**config.mk**
```make
export PLATFORM = asap7
export DESIGN_NAME = dsp_cmd_scheduler
export DESIGN_NICKNAME = d
export VERILOG_FILES = /design/src/rtl/dsp_sched_pkg.sv /design/src/rtl/dsp_cmd_fifo.sv /design/src/rtl/dsp_cmd_scheduler.sv
export SDC_FILE = /design/constraint.sdc
export NUM_CORES = 1
export LEC_CHECK = 0
export BUFFER_PORTS_ARGS = -buffer_cell BUFx2_ASAP7_75t_R
export CAP_MARGIN = 15
export CORE_UTILIZATION = 55
export CORNER = WC
export CTS_BUF_LIST = BUFx8_ASAP7_75t_R
export DETAILED_ROUTE_END_ITERATION = 12
export GPL_TIMING_DRIVEN = 0
export PLACE_DENSITY = 0.88
export SLEW_MARGIN = 20
export SYNTH_ARGS = -nofsm -noshare
export SYNTH_HDL_FRONTEND = slang
export SYNTH_HIERARCHICAL = 1
export SYNTH_MINIMUM_KEEP_SIZE = 0
export SYNTH_SLANG_ARGS = --single-unit
```
**constraint.sdc**
```tcl
# times in ps, capacitances in fF
create_clock -name clk -period 460 [get_ports clk]
set_input_delay 92 -clock clk [delete_from_list [all_inputs] [get_ports clk]]
set_output_delay 92 -clock clk [all_outputs]
set_load 1 [all_outputs]
```
**src/rtl/dsp_sched_pkg.sv**
```systemverilog
// Shared types for the DSP command scheduler: FSM states and the queued command record.
package dsp_sched_pkg;

    localparam int OP_W_DEF   = 2;
    localparam int ADDR_W_DEF = 5;

    typedef enum logic [2:0] {
        IDLE,
        ISSUE,
        WAIT,
        RETIRE,
        ERROR
    } state_t;

    typedef struct packed {
        logic [OP_W_DEF-1:0]   op;
        logic [ADDR_W_DEF-1:0] ra;
        logic [ADDR_W_DEF-1:0] rb;
        logic [ADDR_W_DEF-1:0] rw;
    } cmd_t;

endpackage

```
**src/rtl/dsp_cmd_fifo.sv**
```systemverilog
// Circular command FIFO with a registered occupancy count; full/empty derive from the count only.
module dsp_cmd_fifo
    import dsp_sched_pkg::*;
#(
    parameter int  DEPTH = 4,
    parameter type T     = cmd_t
) (
    input  logic                   clk,
    input  logic                   reset,
    input  logic                   push,
    input  T                       push_data,
    input  logic                   pop,
    output T                       head,
    output logic [$clog2(DEPTH):0] count,
    output logic                   full,
    output logic                   empty
);

    localparam int                 PTR_W    = $clog2(DEPTH);
    localparam logic [PTR_W:0]     FULL_CNT = (PTR_W + 1)'(DEPTH);

    T                 mem [DEPTH];
    logic [PTR_W-1:0] wr_ptr;
    logic [PTR_W-1:0] rd_ptr;
    logic             do_push;
    logic             do_pop;

    assign full    = (count == FULL_CNT);
    assign empty   = (count == '0);
    assign do_push = push & ~full;
    assign do_pop  = pop & ~empty;
    assign head    = mem[rd_ptr];

    // Storage carries no reset; validity is tracked by the count alone.
    always_ff @(posedge clk) begin
        if (do_push) begin
            mem[wr_ptr] <= push_data;
        end
    end

    always_ff @(posedge clk or posedge reset) begin
        if (reset) begin
            wr_ptr <= '0;
            rd_ptr <= '0;
            count  <= '0;
        end else begin
            if (do_push) begin
                wr_ptr <= wr_ptr + 1'b1;
            end
            if (do_pop) begin
                rd_ptr <= rd_ptr + 1'b1;
            end
            case ({do_push, do_pop})
                2'b10:   count <= count + 1'b1;
                2'b01:   count <= count - 1'b1;
                default: count <= count;
            endcase
        end
    end

endmodule

```
**src/rtl/dsp_cmd_scheduler.sv**
```systemverilog
// Queues DSP commands and issues them one at a time, holding operands until done or timeout.
module dsp_cmd_scheduler
    import dsp_sched_pkg::*;
#(
    parameter int DEPTH   = 4,
    parameter int OP_W    = OP_W_DEF,
    parameter int ADDR_W  = ADDR_W_DEF,
    parameter int TIMEOUT = 64
) (
    input  logic                   clk,
    input  logic                   reset,
    input  logic                   cmd_valid,
    output logic                   cmd_ready,
    input  logic [OP_W-1:0]        cmd_op,
    input  logic [ADDR_W-1:0]      cmd_ra,
    input  logic [ADDR_W-1:0]      cmd_rb,
    input  logic [ADDR_W-1:0]      cmd_rw,
    output logic                   dsp_start,
    output logic [OP_W-1:0]        dsp_op,
    output logic [ADDR_W-1:0]      mem_ra,
    output logic [ADDR_W-1:0]      mem_rb,
    output logic [ADDR_W-1:0]      mem_rw,
    input  logic                   dsp_done,
    output logic                   cmp_valid,
    output logic [ADDR_W-1:0]      cmp_rw,
    output logic                   busy,
    output logic [$clog2(DEPTH):0] fifo_count,
    output logic                   err_timeout,
    input  logic                   err_clr
);

    localparam int               TMR_W    = $clog2(TIMEOUT);
    localparam logic [TMR_W-1:0] TMR_LAST = TMR_W'(TIMEOUT - 1);

    typedef struct packed {
        logic [OP_W-1:0]   op;
        logic [ADDR_W-1:0] ra;
        logic [ADDR_W-1:0] rb;
        logic [ADDR_W-1:0] rw;
    } sched_cmd_t;

    state_t     state;
    state_t     state_next;
    sched_cmd_t in_cmd;
    sched_cmd_t head_cmd;
    sched_cmd_t exec_cmd;
    logic [TMR_W-1:0] timer;
    logic       fifo_full;
    logic       fifo_empty;
    logic       push;
    logic       pop;
    logic       timer_clr;
    logic       timer_inc;
    logic       err_set;
    logic       err_clear;

    assign in_cmd    = '{op: cmd_op, ra: cmd_ra, rb: cmd_rb, rw: cmd_rw};
    assign cmd_ready = ~fifo_full;
    assign push      = cmd_valid & cmd_ready;

    dsp_cmd_fifo #(
        .DEPTH (DEPTH),
        .T     (sched_cmd_t)
    ) u_fifo (
        .clk       (clk),
        .reset     (reset),
        .push      (push),
        .push_data (in_cmd),
        .pop       (pop),
        .head      (head_cmd),
        .count     (fifo_count),
        .full      (fifo_full),
        .empty     (fifo_empty)
    );

    always_ff @(posedge clk or posedge reset) begin
        if (reset) begin
            state <= IDLE;
        end else begin
            state <= state_next;
        end
    end

    always_comb begin
        state_next = state;
        pop        = 1'b0;
        dsp_start  = 1'b0;
        cmp_valid  = 1'b0;
        timer_clr  = 1'b0;
        timer_inc  = 1'b0;
        err_set    = 1'b0;
        err_clear  = 1'b0;
        case (state)
            IDLE: begin
                if (!fifo_empty) begin
                    pop        = 1'b1;
                    state_next = ISSUE;
                end
            end
            ISSUE: begin
                dsp_start  = 1'b1;
                timer_clr  = 1'b1;
                state_next = WAIT;
            end
            WAIT: begin
                // Done wins over a timeout landing in the same cycle.
                if (dsp_done) begin
                    state_next = RETIRE;
                end else if (timer == TMR_LAST) begin
                    err_set    = 1'b1;
                    state_next = ERROR;
                end else begin
                    timer_inc = 1'b1;
                end
            end
            RETIRE: begin
                cmp_valid  = 1'b1;
                state_next = IDLE;
            end
            ERROR: begin
                if (err_clr) begin
                    err_clear  = 1'b1;
                    state_next = IDLE;
                end
            end
            default: state_next = IDLE;
        endcase
    end

    // Operands latch only on the pop, so they stay stable from ISSUE through RETIRE.
    always_ff @(posedge clk or posedge reset) begin
        if (reset) begin
            exec_cmd <= '0;
        end else if (pop) begin
            exec_cmd <= head_cmd;
        end
    end

    always_ff @(posedge clk or posedge reset) begin
        if (reset) begin
            timer       <= '0;
            err_timeout <= 1'b0;
        end else begin
            if (timer_clr) begin
                timer <= '0;
            end else if (timer_inc) begin
                timer <= timer + 1'b1;
            end
            if (err_set) begin
                err_timeout <= 1'b1;
            end else if (err_clear) begin
                err_timeout <= 1'b0;
            end
        end
    end

    assign dsp_op = exec_cmd.op;
    assign mem_ra = exec_cmd.ra;
    assign mem_rb = exec_cmd.rb;
    assign mem_rw = exec_cmd.rw;
    assign cmp_rw = exec_cmd.rw;
    assign busy   = ~fifo_empty | (state != IDLE);

endmodule

```
==> results of run 1 <==
[worst max-delay path, cell delays in order (launching register included)]
cell and delay, ps:
DFFASRHQNx1 101, BUFx3 43, NAND2x2 23, NOR2x2 23, INVx2 15, AND2x4 32, BUFx3 28, INVx1 17
OR3x1 60, OR3x1 49, OA211x2 56
[report_power, final]
part           total, mW  switching, mW  internal (mW)
clock network      0.127         0.0702         0.0570
logic              0.654          0.295          0.359
registers          0.435         0.0553          0.379
[synthesized netlist by cell type (all sizes together)]
cell type   n
OR2        21
OA21       38
OR3        12
NAND2      43
OR5         1
TIEHI       2
DFFHQN     68
AOI21       3
AND2        3
DFFASRHQN  34
XNOR2       4
AND4        3
OR4         1
AND3       38
XOR2        2
INV        72
BUF        41
AO21       89
OA211      26
OAI21       4
NOR2       39
[worst paths after layout]
kind	startpoint	to	cells after the start	slack [ps]
setup / recovery	u_fifo/count[0]	u_fifo/count[2]	10	5
hold / removal	reset	state[0]	2	29
setup reg to reg	u_fifo/count[0]	u_fifo/count[2]	10	5
hold reg to reg	err_timeout	err_timeout	1	83
max in group asynchronous	reset	mem_rb[0]	3	341
min in group clk	err_clr	state[2]	3	47
[routing by layer]
metal | global-route usage [%] | up-vias
M7 | 0 | -
M6 | 0 | 0
M5 | 3.99 | 0
M4 | 1.68 | 47
M3 | 20.1 | 285
M2 | 21.9 | 2768
M1 | - | 1975
[logic make-up after synthesis]
group,count (synthesis),synth area share (%)
xor gates and xnor gates,6,1.36
buffers and inverters,113,9.98
other,2,0.123
AOI/OAI and AO/OA,160,22.0
and+or+nand+nor,161,20.4
DFF,102,46.1
[per-stage QoR]
step | power [mW] | setup slack [ps]
after floorplan | 0.950 | -47.7
after global placement | 1.04 | -77.0
after detailed placement | 1.05 | -80.7
after CTS | 1.20 | -2.16
after global routing | 1.26 | -1.58
final | 1.22 | 5.12
[sequential cells by signal, summed over array words and instances (netlist names), 3 cells and up]
signal        flops
cmp_rw            5
mem_ra            5
mem_rb            5
state             3
timer             6
u_fifo/count      3
u_fifo/mem       68
[area by class of cell]
class                           count  area (um2)  share of cell area, %
Tie cell                           34        1.49                   1.77
Timing Repair Buffer               81        6.34                   7.54
Sequential cell                   102        32.7                   38.9
Clock buffer                        9        1.57                   1.87
Inverter                           72        3.38                   4.02
Tap cell                           82        2.39                   2.84
Clock inverter                      7       0.510                  0.607
Multi-Input combinational cell    327        31.4                   37.4
Buffer                             37        4.18                   4.97
Timing Repair inverter              1      0.0875                  0.104
[repair_timing]
action | in CTS | in global routing
setup buffers | 12 | 16
gates cloned | 2 | 1
endpoints found under the setup margin | 61 | 43
pin swaps | 4 | 8
gates resized for setup | 25 | 3
[cells in the final DEF, fill, tap and decap left out]
cell type    instances
AND2x2               1
AND3x2               1
AO21x2               9
DFFASRHQNx1         34
XNOR2x2              4
NAND2x2              3
BUFx10               1
TIEHIx1             34
NOR2x1              36
NAND2x1             40
OR5x1                1
INVx2                6
AND3x4               1
AND3x1              36
OA211x2             26
OR4x2                1
BUFx12f              3
BUFx3                6
XOR2x2               2
INVx1               66
INVx5                2
OR2x2               21
BUFx8                9
OR3x2                1
AOI21x1              3
AND4x2               2
OAI21x1              4
INVx4                2
AND2x4               2
INVx8                1
BUFx4f               1
AND4x1               1
BUFx6f              15
OA21x2              38
OR3x1               11
INVx3                3
NOR2x2               3
BUFx2               92
DFFHQNx1            68
AO21x1              80
==> flow_summary.toml, run 1 <==
[finish]
fillCellCount = 637
final_core_utilization_pct = 67.3
finalNetCount = 687
stdcell_count = 752
drive_gt1_share_pct = 38.2
n_antenna_cell = 0
area_delta_synth_final_pct = 18.5
final_cell_area_um2 = 84.1

[placement]
dp_cells = 710
port_buffers = 51
dp_hpwl_um = 989
gp_congestion = 0.565
dpl-instance-area_um2 = 79.3

[clock_network]
clock_latency_ps = 79
cts_tree = "done"
postCtsHoldBufs = 0
ctsHtreeMaxLevel = 3
cts_buffers = 9
clock_sinks = 102
path_clk_slew_ps = 27
cts_buffer_depth = 2
cts_root_buf = "BUFx8"

[flow_run]
maxCapViolations = 0

[global_route]
grt_max_degree = 21
grt_first_pass_wirelength_um = 2230
groute.usage.overall_pct = 9.73
grt_pass1_vias = 4740
gr-total-overflow = 0

[timing]
period_share_pct = 98.9
worstMarginPinSlew_ps = 117
hold_viol_final = 0
finalMaxSlewViolations = 0
relSlewSlack_pct = 63.5
max_freq_ghz = 2.20
holdWs_ps = 28.9
setup-tns-final_ps = 0
finalCriticalPeriod_ps = 455
setup_viol = 0
fin_worst_skew_ps = 4.49

[routing]
drc = 0
ant_nets = 0
vias = 5075
wl_m2_um = 526
wl_m3_um = 707
wire_per_inst_um = 1.88
wl_um = 1410
via_per_inst = 6.75
dr_wl_m4_um = 125
drt_first_pass_iters = 3
drtIter0Drc = 81
route.top_layer_used = "M5"

[floorplanning]
die_area_um2 = 178
dieHeight_um = 13.4
top_level_ports = 52
die_w_um = 13.4
core_um2 = 125
fp-row-count = 41
start_util_pct = 56.8

[synthesis]
syn_area_um2 = 71.0
synth.area.top_cells = "DFFHQNx1 28%, DFFASRHQNx1 18%, AO21x1 9.9%, OA21x2 5.5%, NAND2x1 4.9%"
syn_avg_cell_area_um2 = 0.130
yosysWarningCount = 33
ys_seq_area_share_pct = 46.1
synth_area_leader_cell = "DFFHQNx1"
ys_seq_elements = 102
synth.distinct_cells = 32
synthCells = 544
synth_top_area_share_pct = 27.9

[outcome]
outcome = "finished, final reports clean"

[min_path]
hold_class = "primary input to async pin"

[critical_path]
start_kind = "register"
path_max_fanout = 6
crit_type = "register to register"
worst_ep_arrival_time_ps = 528
required_ps = 534
crit_path_end_kind = "register"

[pwr]
irDropWorstVdd_uv = 9700
leakage_nw = 943
power.density_mw_per_mm2 = 14500
Power figures use the tool's default switching activity.
==> run 2: changes to the inputs <==
- RECOVER_POWER: default -> 100
==> run 2 against run 1 <==
- via count is 0.22% higher
- clock skew about the same
- fmax stayed put
- combinational power hardly changed
- utilization fell by 0.13 points
- global-route usage stayed put
- sequential share of layout area up 0.074 points
- count of clock-buffer cells in the layout did not move
- wire length did not move
==> flow_summary.toml, run 2 (same netlist as run 1, synthesis figures left out) <==
[timing]
setup-tns-final_ps = 0
worstMarginPinSlew_ps = 144
hold_viol_final = 0
finalMaxSlewViolations = 0
fin_worst_skew_ps = 4.49
period_share_pct = 98.9
setup_viol = 0
relSlewSlack_pct = 55.1
max_freq_ghz = 2.20
finalCriticalPeriod_ps = 455
worst_slack_ps = 5.12

[floorplanning]
dieHeight_um = 13.4
top_level_ports = 52
fp-row-count = 41
die_area_um2 = 178
start_util_pct = 56.8
die_w_um = 13.4
core_um2 = 125

[routing]
drt_first_pass_iters = 3
vias = 5086
wl_m2_um = 525
wl_um = 1410
via_per_inst = 6.76
wire_per_inst_um = 1.88
ant_nets = 0
wl_m3_um = 708
dr_wl_m4_um = 126
drc = 0
drtIter0Drc = 73
route.top_layer_used = "M5"

[placement]
gp_congestion = 0.565
dp_worst_setup_slack_ps = -80.7
dp_cells = 710
dp_hpwl_um = 989
port_buffers = 51
dpl-instance-area_um2 = 79.3

[finish]
n_antenna_cell = 0
top_regs = "u_fifo/mem (68), timer (6)"
layout_commonest_cell = "BUFx2"
regMostFlops = "u_fifo/mem"
stdcell_count = 752
final_cell_area_um2 = 84.0
finalNetCount = 687
largest_register_ff_count = 68
area_delta_synth_final_pct = 18.3
layout.cells.most_common_list = "93 x BUFx2, 80 x AO21x1, 68 x DFFHQNx1, 67 x INVx1, 40 x NAND2x1"
drive_gt1_share_pct = 37.9

[critical_path]
path_delay_family = "simple AND/OR/NAND/NOR gates"
crit_path_end_kind = "register"
path_cells = "BUFx3, NAND2x2, NOR2x2, INVx2, AND2x4, BUFx3, INVx1, OR3x1, OR3x1, OA211x2"
worst_ep_arrival_time_ps = 528
required_ps = 534
start_kind = "register"
path_max_fanout = 6
cpMaxStageDelayCell = "DFFASRHQNx1"
slowest_delay_ps = 101
crit_type = "register to register"
path_buf_inv = 4

[clock_network]
path_clk_slew_ps = 27
cts_buffers = 9
cts_buffer_depth = 2
ctsHtreeMaxLevel = 3
clock_latency_ps = 79
postCtsHoldBufs = 0
clock_sinks = 102
cts_tree = "done"
cts_root_buf = "BUFx8"

[pwr]
leakage_nw = 939
power.density_mw_per_mm2 = 14500
power_mw = 1.22
irDropWorstVdd_uv = 9710

[global_route]
grt_pass1_vias = 4740
groute.usage.overall_pct = 9.73
grt_max_degree = 21
gr-total-overflow = 0
grt_first_pass_wirelength_um = 2230

[outcome]
outcome = "finished, final reports clean"

[min_path]
hold_class = "primary input to async pin"

[flow_run]
maxCapViolations = 0
[run 2: changes by cell type in the layout (fill, tap and decap cells not counted)]
cell,previous run,this run
BUFx2,92,93
OR4x2,1,0
INVx2,6,5
OR4x1,0,1
BUFx10,1,0
INVx1,66,67
[run 2: area by class of cell]
class | instances | area [um2]
Inverter | 72 | 3.37
Timing Repair Buffer | 81 | 6.21
Clock inverter | 7 | 0.510
Clock buffer | 9 | 1.57
Timing Repair inverter | 1 | 0.0875
Buffer | 37 | 4.18
Tap cell | 82 | 2.39
Fill cell | 642 | 41.0
Sequential cell | 102 | 32.7
Multi-Input combinational cell | 327 | 31.4
Tie cell | 34 | 1.49
[run 2: what timing repair did]
action                                  4_1_cts  5_1_grt
pin swaps                                     4        8
endpoints found under the setup margin       61       43
cloned                                        2        1
setup buffers                                12       16
gates resized for setup                      25        3
[run 2: power breakdown]
group / switching [mW] / internal [mW]
clock: 0.0702 / 0.0570
sequential: 0.0553 / 0.379
combinational: 0.295 / 0.359
[run 2: per-stage QoR]
step	util (%)	hold slack [ps]
2_1_floorplan	-	79.8
3_3_place_gp	63.3	82.1
3_5_place_dp	63.4	84.0
4_1_cts	66.5	28.1
5_1_grt	67.2	32.0
6_report	67.2	32.6
[run 2: worst paths after layout]
path	end	slack, ps	depth (start not counted)	start
worst max-delay path	u_fifo/count[2]	5	10	u_fifo/count[0]
worst max register to register	u_fifo/count[2]	5	10	u_fifo/count[0]
min in group clk	state[2]	47	3	err_clr
worst min register to register	err_timeout	83	1	err_timeout
max in group asynchronous	mem_rb[0]	277	3	reset
worst min-delay path	u_fifo/count[1]	33	2	reset
[run 2: routing by layer]
layer / GRT usage [%] / up-vias
M1: - / 1975
M7: 0 / -
M5: 3.99 / 0
M4: 1.68 / 47
M6: 0 / 0
M3: 20.1 / 292
M2: 21.9 / 2772
==> run 3: changes to the inputs <==
- ABC_AREA: default -> 1
==> run 3 against run 2 <==
- via count fell by 1.1%
- wire length fell by 4.0%
- synthesized cell count fell by 2.2%
- non-clock buffer count fell by 11
- critical endpoint is now u_fifo/count[1]
- largest power group unchanged
- highest routed layer unchanged
- area after synthesis rose by 1.4%
==> flow_summary.toml, run 3 <==
[finish]
finalNetCount = 668
area_delta_synth_final_pct = 16.2
layout_commonest_cell = "AO21x1"
regMostFlops = "u_fifo/mem"
final_core_utilization_pct = 64.7
layout.cells.most_common_list = "135 x AO21x1, 90 x BUFx2, 68 x DFFHQNx1, 58 x INVx1, 56 x OAI21x1"
drive_gt1_share_pct = 25.8
largest_register_ff_count = 68
top_regs = "u_fifo/mem (68), timer (6)"
n_antenna_cell = 0

[routing]
wl_um = 1360
drt_first_pass_iters = 3
wl_m2_um = 452
ant_nets = 0
wire_per_inst_um = 1.85
drtIter0Drc = 123
dr_wl_m4_um = 139
via_per_inst = 6.84
wl_m3_um = 720
route.top_layer_used = "M5"
vias = 5031
drc = 0

[critical_path]
cp_common_cell = "NOR2x1"
path_cells = "NAND2x2, NOR2x1, OR3x1, BUFx12f, INVx5, OAI21x1, XOR2x2, NOR2x1, AOI21x1"
required_ps = 512
path_max_fanout = 10
crit_type = "register to register"
worst_ep_arrival_time_ps = 503
start_kind = "register"
r2r_end = "u_fifo/count[1]"
reg2reg_slack_ps = 10
rr_startpoint = "u_fifo/count[0]"
crit_path_end_kind = "register"
r2r_cells = 9
cpMaxStageDelayCell = "DFFASRHQNx1"
path_delay_family = "simple AND/OR/NAND/NOR gates"
slowest_delay_ps = 107
path_buf_inv = 2

[flow_run]
maxCapViolations = 0

[timing]
worst_slack_ps = 9.66
relSlewSlack_pct = 53.0
max_freq_ghz = 2.22
holdWs_ps = 40.2
worstMarginPinSlew_ps = 150
finalMaxSlewViolations = 0
fin_worst_skew_ps = 4.83
hold_viol_final = 0
finalCriticalPeriod_ps = 450
period_share_pct = 97.9
setup_viol = 0
rsz0062_at_grt = "true"

[floorplanning]
start_util_pct = 55.7
core_um2 = 129
fp-row-count = 42
die_w_um = 13.4
top_level_ports = 52
dieHeight_um = 13.4
die_area_um2 = 181

[synthesis]
async_flop_share_pct = 33.3
synth_commonest_cells = "135 x AO21x1, 68 x DFFHQNx1, 59 x INVx1, 56 x OAI21x1, 47 x NAND2x1"
synth.area.top_cells = "DFFHQNx1 28%, DFFASRHQNx1 18%, AO21x1 16%, OAI21x1 9.1%, NAND2x1 5.7%"
synth_comb_area_leader = "compound AO/OA/AOI/OAI gates"
syn_area_um2 = 72.0
synth-simple-area-share_pct = 14.2
syn_avg_cell_area_um2 = 0.135
synth_fa_ha_area_share_pct = 0
synth_top_area_share_pct = 27.6
synth.distinct_cells = 29
synth.most_common_cell = "AO21x1"
yosysWarningCount = 33
synth_xor_area_share_pct = 2.23
ys_seq_elements = 102
synth_top_flop_cell = "DFFHQNx1"
ys_seq_area_share_pct = 45.5
synth_area_leader_cell = "DFFHQNx1"
synth_compound_area_share_pct = 29.4
synthCells = 532

[clock_network]
clock_latency_ps = 78
cts_root_buf = "BUFx8"
cts_tree = "done"
clock_sinks = 102
ctsHtreeMaxLevel = 3
cts_buffer_depth = 2
path_clk_slew_ps = 28
cts_buffers = 9

[placement]
dp_hpwl_um = 1050
gp_congestion = 0.580
dp_worst_setup_slack_ps = -68.5
port_buffers = 51

[pwr]
power.density_mw_per_mm2 = 14700
leakage_nw = 853
irDropWorstVdd_uv = 5310

[global_route]
grt_max_degree = 17
groute.usage.overall_pct = 9.47
grt_pass1_vias = 4695
grt_first_pass_wirelength_um = 2180
gr-total-overflow = 0

[min_path]
hold_class = "primary input to async pin"

[outcome]
outcome = "finished, final reports clean"
-- run 3: power breakdown --
part	switching [mW]	internal (mW)	total, mW
clock	0.0690	0.0621	0.131
combinational	0.320	0.326	0.646
sequential	0.0642	0.384	0.449
total	0.453	0.772	1.23
-- run 3: worst register-to-register path: cells and delay by family (launching register included) --
kind,cells,stage delay (ps)
AOI/OAI and AO/OA,2,46
xor gates and xnor gates,1,61
buffers and inverters,2,57
DFF,1,107
and+or+nand+nor,4,153
-- run 3: metal layers --
metal | vias up | global-route usage (%)
M4 | 46 | 1.95
M1 | 1930 | -
M2 | 2749 | 20.5
M5 | 0 | 2.90
M7 | - | 0
M6 | 0 | 0
M3 | 306 | 20.6
-- run 3: worst max-delay path by stage --
stage | startpoint | to | slack, ps | depth (start not counted)
after floorplan | u_fifo/count[0] | u_fifo/count[1] | -22 | 10
after global placement | u_fifo/count[0] | u_fifo/mem[3][11] | -60 | 9
after detailed placement | u_fifo/count[0] | u_fifo/mem[3][9] | -68 | 9
after CTS | u_fifo/count[1] | u_fifo/mem[3][9] | 2 | 10
after global routing | u_fifo/count[1] | u_fifo/mem[3][4] | -5 | 10
final | u_fifo/count[0] | u_fifo/count[1] | 10 | 9
-- run 3: kinds of logic (layout without fill, tap and decap cells) --
logic type	count (synthesis)	after routing
and+or+nand+nor	105	105
xor gates and xnor gates	10	10
AOI/OAI and AO/OA	217	217
other	2	34
DFF	102	102
buffers and inverters	96	183
-- run 3: cell type report --
cell class	instances	area [um2]
buffer	35	3.66
clock buffer	10	1.75
clock inverter	6	0.452
fill	620	45.5
inverter	60	2.71
multi-input combinational	332	33.1
sequential	102	32.7
tap	84	2.45
tie	34	1.49
timing repair buffer	72	5.35
-- run 3: repair_timing --
action / in CTS / in global routing
cloned: 0 / 0
resized for setup: 4 / 6
endpoints found under the setup margin: 74 / 48
setup buffers: 10 / 10
pin swaps: 3 / 4
hold buffers: 0 / 0
-- run 3: per-stage QoR --
stage,cells,cell area [um2],power [mW],setup TNS (ps)
after floorplan,564,73.6,0.977,-561
after global placement,699,79.8,1.06,-3035
after detailed placement,700,80.0,1.08,-3626
after CTS,726,83.3,1.22,0
after global routing,735,83.7,1.27,-68.8
final,735,83.7,1.23,0
